--- config.mk ---
export PLATFORM = ihp-sg13g2
export DESIGN_NAME = floo_narrow_reg_responder
export DESIGN_NICKNAME = d
export VERILOG_FILES = /design/src/rtl/floo_narrow_reg_responder.sv
export SDC_FILE = /design/constraint.sdc
export NUM_CORES = 2
export LEC_CHECK = 0
export BUFFER_PORTS_ARGS = -buffer_cell sg13g2_buf_4
export CORE_ASPECT_RATIO = 0.5
export CORE_MARGIN = 20
export CORE_UTILIZATION = 63
export CTS_CLUSTER_SIZE = 5
export DETAILED_ROUTE_END_ITERATION = 10
export MAX_ROUTING_LAYER = Metal4
export PLACE_DENSITY = 0.83
export REMOVE_ABC_BUFFERS = 1
export SETUP_SLACK_MARGIN = 0.2
export SYNTH_ARGS = -nofsm -noshare
export SYNTH_HDL_FRONTEND = slang
export SYNTH_SLANG_ARGS = --single-unit
--- constraint.sdc ---
create_clock -name clk_i -period 2.4 [get_ports clk_i]
set_clock_uncertainty 0.15 [all_clocks]
set_input_delay 0.36 -clock clk_i [delete_from_list [all_inputs] [get_ports clk_i]]
set_output_delay 0.36 -clock clk_i [all_outputs]
set_load 0.02 [all_outputs]
--- src/rtl/floo_narrow_reg_responder.sv ---
// Narrow NoC request terminator backed by a NumRegs x 64-bit register file.
// Handles one AW/W or AR transaction at a time and answers with B/R response flits.
module floo_narrow_reg_responder #(
    parameter int unsigned NumRegs    = 16,
    parameter int unsigned IdWidth    = 8,
    parameter int unsigned AxiIdWidth = 4,
    parameter int unsigned AddrWidth  = 48
) (
    input  logic                  clk_i,
    input  logic                  rst_ni,
    input  logic [IdWidth-1:0]    id_i,
    input  logic                  req_valid_i,
    output logic                  req_ready_o,
    input  logic [1:0]            req_ch_i,
    input  logic [IdWidth-1:0]    req_src_id_i,
    input  logic [AxiIdWidth-1:0] req_axi_id_i,
    input  logic [AddrWidth-1:0]  req_addr_i,
    input  logic [7:0]            req_len_i,
    input  logic [63:0]           req_data_i,
    input  logic [7:0]            req_strb_i,
    input  logic                  req_last_i,
    output logic                  rsp_valid_o,
    input  logic                  rsp_ready_i,
    output logic                  rsp_ch_o,
    output logic [IdWidth-1:0]    rsp_dst_id_o,
    output logic [IdWidth-1:0]    rsp_src_id_o,
    output logic [AxiIdWidth-1:0] rsp_axi_id_o,
    output logic [63:0]           rsp_data_o,
    output logic [1:0]            rsp_resp_o,
    output logic                  rsp_last_o,
    output logic                  err_o
);
    localparam int unsigned IdxW = (NumRegs > 1) ? $clog2(NumRegs) : 1;
    localparam logic [1:0] ChAw = 2'd0;
    localparam logic [1:0] ChW  = 2'd1;
    localparam logic [1:0] ChAr = 2'd2;
    localparam logic [1:0] RespOkay   = 2'b00;
    localparam logic [1:0] RespSlverr = 2'b10;

    typedef enum logic [1:0] {IDLE, WDATA, WRESP, RRESP} state_e;

    state_e                state_q;
    logic [IdWidth-1:0]    src_q;
    logic [AxiIdWidth-1:0] axi_id_q;
    logic [12:0]           base_q;
    logic [7:0]            len_q;
    logic [7:0]            beat_q;
    logic                  werr_q;
    logic [63:0]           regs [NumRegs];

    // Word indices are 14 bits wide so base + beat never wraps back into range.
    logic [13:0] cur_idx, next_idx, first_idx;
    logic        cur_ok, wr_err;
    logic        unused_addr;

    assign cur_idx     = {1'b0, base_q} + 14'(beat_q);
    assign next_idx    = cur_idx + 14'd1;
    assign first_idx   = {1'b0, req_addr_i[15:3]};
    assign cur_ok      = in_range(cur_idx);
    assign wr_err      = werr_q | ~cur_ok;
    assign unused_addr = ^{req_addr_i[2:0], req_addr_i[AddrWidth-1:16]};

    function automatic logic in_range(input logic [13:0] idx);
        return idx < 14'(NumRegs);
    endfunction

    function automatic logic [63:0] read_word(input logic [13:0] idx);
        return in_range(idx) ? regs[idx[IdxW-1:0]] : 64'd0;
    endfunction

    function automatic logic [63:0] merge(input logic [63:0] old, input logic [63:0] data,
                                          input logic [7:0] strb);
        logic [63:0] res;
        res = old;
        for (int b = 0; b < 8; b++) begin
            if (strb[b]) res[8*b +: 8] = data[8*b +: 8];
        end
        return res;
    endfunction

    always_comb begin
        req_ready_o = 1'b0;
        unique case (state_q)
            IDLE:    req_ready_o = 1'b1;
            WDATA:   req_ready_o = req_valid_i && (req_ch_i == ChW);
            default: req_ready_o = 1'b0;
        endcase
    end

    always_ff @(posedge clk_i or negedge rst_ni) begin
        if (!rst_ni) begin
            state_q      <= IDLE;
            src_q        <= '0;
            axi_id_q     <= '0;
            base_q       <= '0;
            len_q        <= '0;
            beat_q       <= '0;
            werr_q       <= 1'b0;
            rsp_valid_o  <= 1'b0;
            rsp_ch_o     <= 1'b0;
            rsp_dst_id_o <= '0;
            rsp_src_id_o <= '0;
            rsp_axi_id_o <= '0;
            rsp_data_o   <= '0;
            rsp_resp_o   <= '0;
            rsp_last_o   <= 1'b0;
            err_o        <= 1'b0;
            for (int i = 0; i < int'(NumRegs); i++) regs[i] <= '0;
        end else begin
            err_o <= 1'b0;
            unique case (state_q)
                IDLE: begin
                    if (req_valid_i) begin
                        if (req_ch_i == ChAw || req_ch_i == ChAr) begin
                            src_q    <= req_src_id_i;
                            axi_id_q <= req_axi_id_i;
                            base_q   <= req_addr_i[15:3];
                            len_q    <= req_len_i;
                            beat_q   <= '0;
                            werr_q   <= 1'b0;
                        end
                        if (req_ch_i == ChAw) begin
                            state_q <= WDATA;
                        end else if (req_ch_i == ChAr) begin
                            // First R beat is prepared straight from the AR flit.
                            state_q      <= RRESP;
                            rsp_valid_o  <= 1'b1;
                            rsp_ch_o     <= 1'b1;
                            rsp_dst_id_o <= req_src_id_i;
                            rsp_src_id_o <= id_i;
                            rsp_axi_id_o <= req_axi_id_i;
                            rsp_data_o   <= read_word(first_idx);
                            rsp_resp_o   <= in_range(first_idx) ? RespOkay : RespSlverr;
                            rsp_last_o   <= (req_len_i == 8'd0);
                        end else begin
                            err_o <= 1'b1;
                        end
                    end
                end
                WDATA: begin
                    if (req_valid_i && req_ch_i == ChW) begin
                        if (cur_ok) regs[cur_idx[IdxW-1:0]] <=
                            merge(regs[cur_idx[IdxW-1:0]], req_data_i, req_strb_i);
                        werr_q <= wr_err;
                        if (req_last_i != (beat_q == len_q)) err_o <= 1'b1;
                        if (beat_q == len_q) begin
                            state_q      <= WRESP;
                            rsp_valid_o  <= 1'b1;
                            rsp_ch_o     <= 1'b0;
                            rsp_dst_id_o <= src_q;
                            rsp_src_id_o <= id_i;
                            rsp_axi_id_o <= axi_id_q;
                            rsp_data_o   <= '0;
                            rsp_resp_o   <= wr_err ? RespSlverr : RespOkay;
                            rsp_last_o   <= 1'b1;
                        end else begin
                            beat_q <= beat_q + 8'd1;
                        end
                    end
                end
                WRESP: begin
                    if (rsp_ready_i) begin
                        rsp_valid_o <= 1'b0;
                        state_q     <= IDLE;
                    end
                end
                RRESP: begin
                    if (rsp_ready_i) begin
                        if (beat_q == len_q) begin
                            rsp_valid_o <= 1'b0;
                            state_q     <= IDLE;
                        end else begin
                            beat_q     <= beat_q + 8'd1;
                            rsp_data_o <= read_word(next_idx);
                            rsp_resp_o <= in_range(next_idx) ? RespOkay : RespSlverr;
                            rsp_last_o <= ((beat_q + 8'd1) == len_q);
                        end
                    end
                end
                default: state_q <= IDLE;
            endcase
        end
    end
endmodule
==> flow_summary.yaml <==
power_and_ir_drop:
  max_vdd_drop_v: 0.0240
  cellInternalPower_w: 0.0741
  power-per-cell-area_nw_per_um2: 705
  pwr-share-comb_pct: 50.9
  power.leakage_nw: 5900
  pwr-share-clk_pct: 24.9
  report.power.total_w: 0.119
  sequentialPowerShare_pct: 24.2
  power.net_switching_w: 0.0445
  power.share.switching_pct: 37.5
critical_path:
  worst-endpoint-required_ns: 2.44
  worstPathArrival_ns: 3.26
  critical_path_end_type: "register"
  worstPathMaxFanout: 7
  timing_worst_setup_path_type: "register to register"
  critical_path.startpoint_type: "register"
floorplan:
  io_pins: 246
  die_y_um: 380
  die-area_um2: 274000
  well_tap_count: 0
  dieWidth_um: 721
  start_util_pct: 63.8
  floorplan.core_area_um2: 229000
  rows: 89
logic_synthesis:
  synth.avg_cell_area_um2: 16.7
  netlist_instances: 8749
  ys_warn_count: 1
  netlist-cell-type-count: 37
  yosys_register_bits: 1157
  synth_sequential_area_ratio_pct: 38.8
  synthesis.area_um2: 146000
finish:
  layout.nets: 9502
  layout.core_utilization_pct: 73.4
  layout.cells.most_common_list: "sg13g2_nand2_1, sg13g2_o21ai_1, sg13g2_dfrbpq_1, sg13g2_buf_1, sg13g2_mux2_1"
  area_delta_synth_final_pct: 15.2
  drive_gt1_share_pct: 18.2
  finalNonFillerCells: 9371
  layout.cells.most_common: "sg13g2_nand2_1"
  final_area_um2: 168000
drt:
  drc_errors: 14
  first_iter_violations: 20190
  drt-wirelength-per-cell_um: 59.1
  detailedRoute.firstPassIterationCount: 11
  antenna_left: 0
  vias: 92412
  detail_route.wirelength_um: 553000
  viasPerCell: 9.86
cts:
  htree_num_levels: 6
  cts.path.max_buffers: 4
  cts_num_sinks: 1157
  cts.root.buffer_cell: "sg13g2_buf_16"
  clk_transition_reported_paths_ns: 0.03
  tritoncts.num_buffers: 313
  clk_latency_ns: 0.49
  cts_tree: "done"
global_route:
  overflow: 0
  via_count_of_the_first_global_routing_pass: 76422
  grt_pass1_wl_um: 675000
  grt_use_total_pct: 29.2
  number_of_antenna_violations_at_the_first_check_in_global_routing: 0
  largest_net_degree_at_the_start_of_global_routing: 17
timing:
  tightestPinTransition_ns: 0.791
  timing.final.setup_violations: 1088
  layout_worst_path_cycle_share_pct: 134
  period_minus_slack_ns: 3.22
  postLayoutSetupSlackWorst_ns: -0.823
  rsz0062_at_grt: "yes"
  worst_slew_margin_pct: 68.5
  hold_slack_ns: 0.0816
  maxSlewViolCount: 0
  finalHoldViolations: 0
  fanout_violations: 2
  max_frequency_ghz: 0.310
outcome:
  failing_checks: "DRC, fanout limit, setup timing"
  status: "complete, but fails checks"
place:
  postPlaceCellArea_um2: 144000
  port-buffer-count: 209
  hpwl_um: 284000
  place_congestion: 0.710
  placed_cells_incl_taps: 8738
flow_run:
  drv.max_cap_violation_count: 0
worst_hold_path:
  min_path_type: "primary input to register"
-- flip-flops by register name, summed over array words and instances, names as in the netlist --
signal and count:
axi_id_q 4, base_q 13, beat_q 8, err_o 1
len_q 8, regs 1024, rsp_axi_id_o 4, rsp_ch_o 1
rsp_data_o 64, rsp_dst_id_o 8, rsp_last_o 1, rsp_resp_o 1
rsp_src_id_o 8, rsp_valid_o 1, src_q 8, state_q 2
werr_q 1
-- kinds of logic after synthesis --
family	count (synthesis)	share of synthesized area (%)
and+or+nand+nor	2427	13.1
buffers and inverters	1996	15.7
muxes	944	17.2
xor gates and xnor gates	27	0.268
other	1	0.00497
DFF	1157	38.8
AOI/OAI and AO/OA	2197	14.9
-- path summary, 6_finish.rpt --
check                                                start                          to  slack, ns  cells after the start
worst min register to register  rsp_data_o[39]$_DFFE_PN0P_  rsp_data_o[39]$_DFFE_PN0P_       0.15                      2
worst min-delay path                         req_data_i[8]       regs[648]$_DFFE_PN0P_       0.08                      4
worst max-delay path                 base_q[1]$_DFFE_PN0P_       regs[223]$_DFFE_PN0P_      -0.82                     14
min in group asynchronous                           rst_ni       regs[782]$_DFFE_PN0P_       0.39                      2
worst max register to register       base_q[1]$_DFFE_PN0P_       regs[223]$_DFFE_PN0P_      -0.82                     14
max in group asynchronous                           rst_ni       regs[116]$_DFFE_PN0P_       0.62                      6
-- power groups by stage --
stage	combinational [W]	clock (W)	sequential, W
floorplan	0.0166	0	0.0288
global placement	0.0429	0	0.0286
detailed placement	0.0437	0	0.0287
CTS	0.0475	0.0283	0.0286
global route	0.0592	0.0298	0.0287
finish	0.0604	0.0295	0.0287
-- area by class of cell --
class | count | area (um^2)
multi-input cells | 5595 | 66900
fillers | 6629 | 60800
flip-flops and latches | 1157 | 56700
repair buffers | 2218 | 28900
clock buffers | 338 | 15300
inverters | 61 | 332
tie cells | 1 | 7.26
diodes | 1 | 5.44
-- metal layers --
layer	global-route usage [%]	routed length (um)	up-vias
Metal5	-	0	-
Metal4	6.47	146000	0
Metal3	31.9	225000	18283
Metal2	48.5	182000	41568
Metal1	-	-	32561
-- what timing repair did --
item | CTS | global route
setup buffers | 60 | 187
endpoints found under the hold margin | 55 | 1
pin swaps | 100 | 273
gates resized for setup | 302 | 524
setup endpoints to repair | 1095 | 1105
hold buffers | 46 | 1
-- through the flow --
stage	setup WS [ns]	setup TNS, ns
after floorplan	-12.17	-
final	-0.823	-261.15
after global routing	-0.768	-240.89
after detailed placement	-0.153	-16.07
after CTS	0.0538	0
after global placement	-0.0396	-0.0982
-- Yosys cell counts --
cell	instances	share of area [%]
sg13g2_or2_1	16	0.099
sg13g2_o21ai_1	1281	8.0
sg13g2_nor4_1	8	0.060
sg13g2_mux2_2	1	0.014
sg13g2_nor2b_1	54	0.34
sg13g2_buf_4	265	2.6
sg13g2_buf_16	32	0.99
sg13g2_nand2b_1	87	0.54
sg13g2_a22oi_1	274	2.0
sg13g2_nand4_1	34	0.25
sg13g2_a21o_1	15	0.13
sg13g2_buf_8	313	5.1
sg13g2_or3_1	4	0.035
sg13g2_buf_2	144	0.89
sg13g2_nor3_2	17	0.19
sg13g2_nor2_1	194	0.96
sg13g2_xnor2_1	17	0.17
sg13g2_xor2_1	10	0.099
sg13g2_or4_1	3	0.030
sg13g2_dfrbpq_1	1157	39
sg13g2_nand3b_1	4	0.035
sg13g2_a21oi_2	2	0.020
sg13g2_nor3_1	83	0.52
sg13g2_inv_1	61	0.23
sg13g2_buf_1	1181	5.9
sg13g2_nand2_2	5	0.037
sg13g2_mux2_1	541	6.7
sg13g2_and3_1	5	0.043
sg13g2_and4_1	31	0.31
sg13g2_and2_1	26	0.16
sg13g2_a21oi_1	398	2.5
sg13g2_mux4_1	402	10
sg13g2_nand2_1	1618	8.0
sg13g2_a221oi_1	227	2.3
sg13g2_nor2_2	7	0.052
sg13g2_tielo	1	0.0050
sg13g2_nand3_1	231	1.4
-- critical path, cell delays in order (launching register included) --
cell and delay (ns):
sg13g2_dfrbpq_2 0.22, sg13g2_buf_8 0.10, sg13g2_nand3_1 0.06, sg13g2_buf_1 0.08, sg13g2_nand4_1 0.23, sg13g2_buf_1 0.14, sg13g2_a21oi_2 0.10, sg13g2_nor2_2 0.10
sg13g2_buf_8 0.12, sg13g2_mux4_1 0.31, sg13g2_nand2_1 0.18, sg13g2_a22oi_1 0.16, sg13g2_o21ai_1 0.22, sg13g2_buf_2 0.18, sg13g2_o21ai_1 0.51
(Power assumes the default switching activity.)
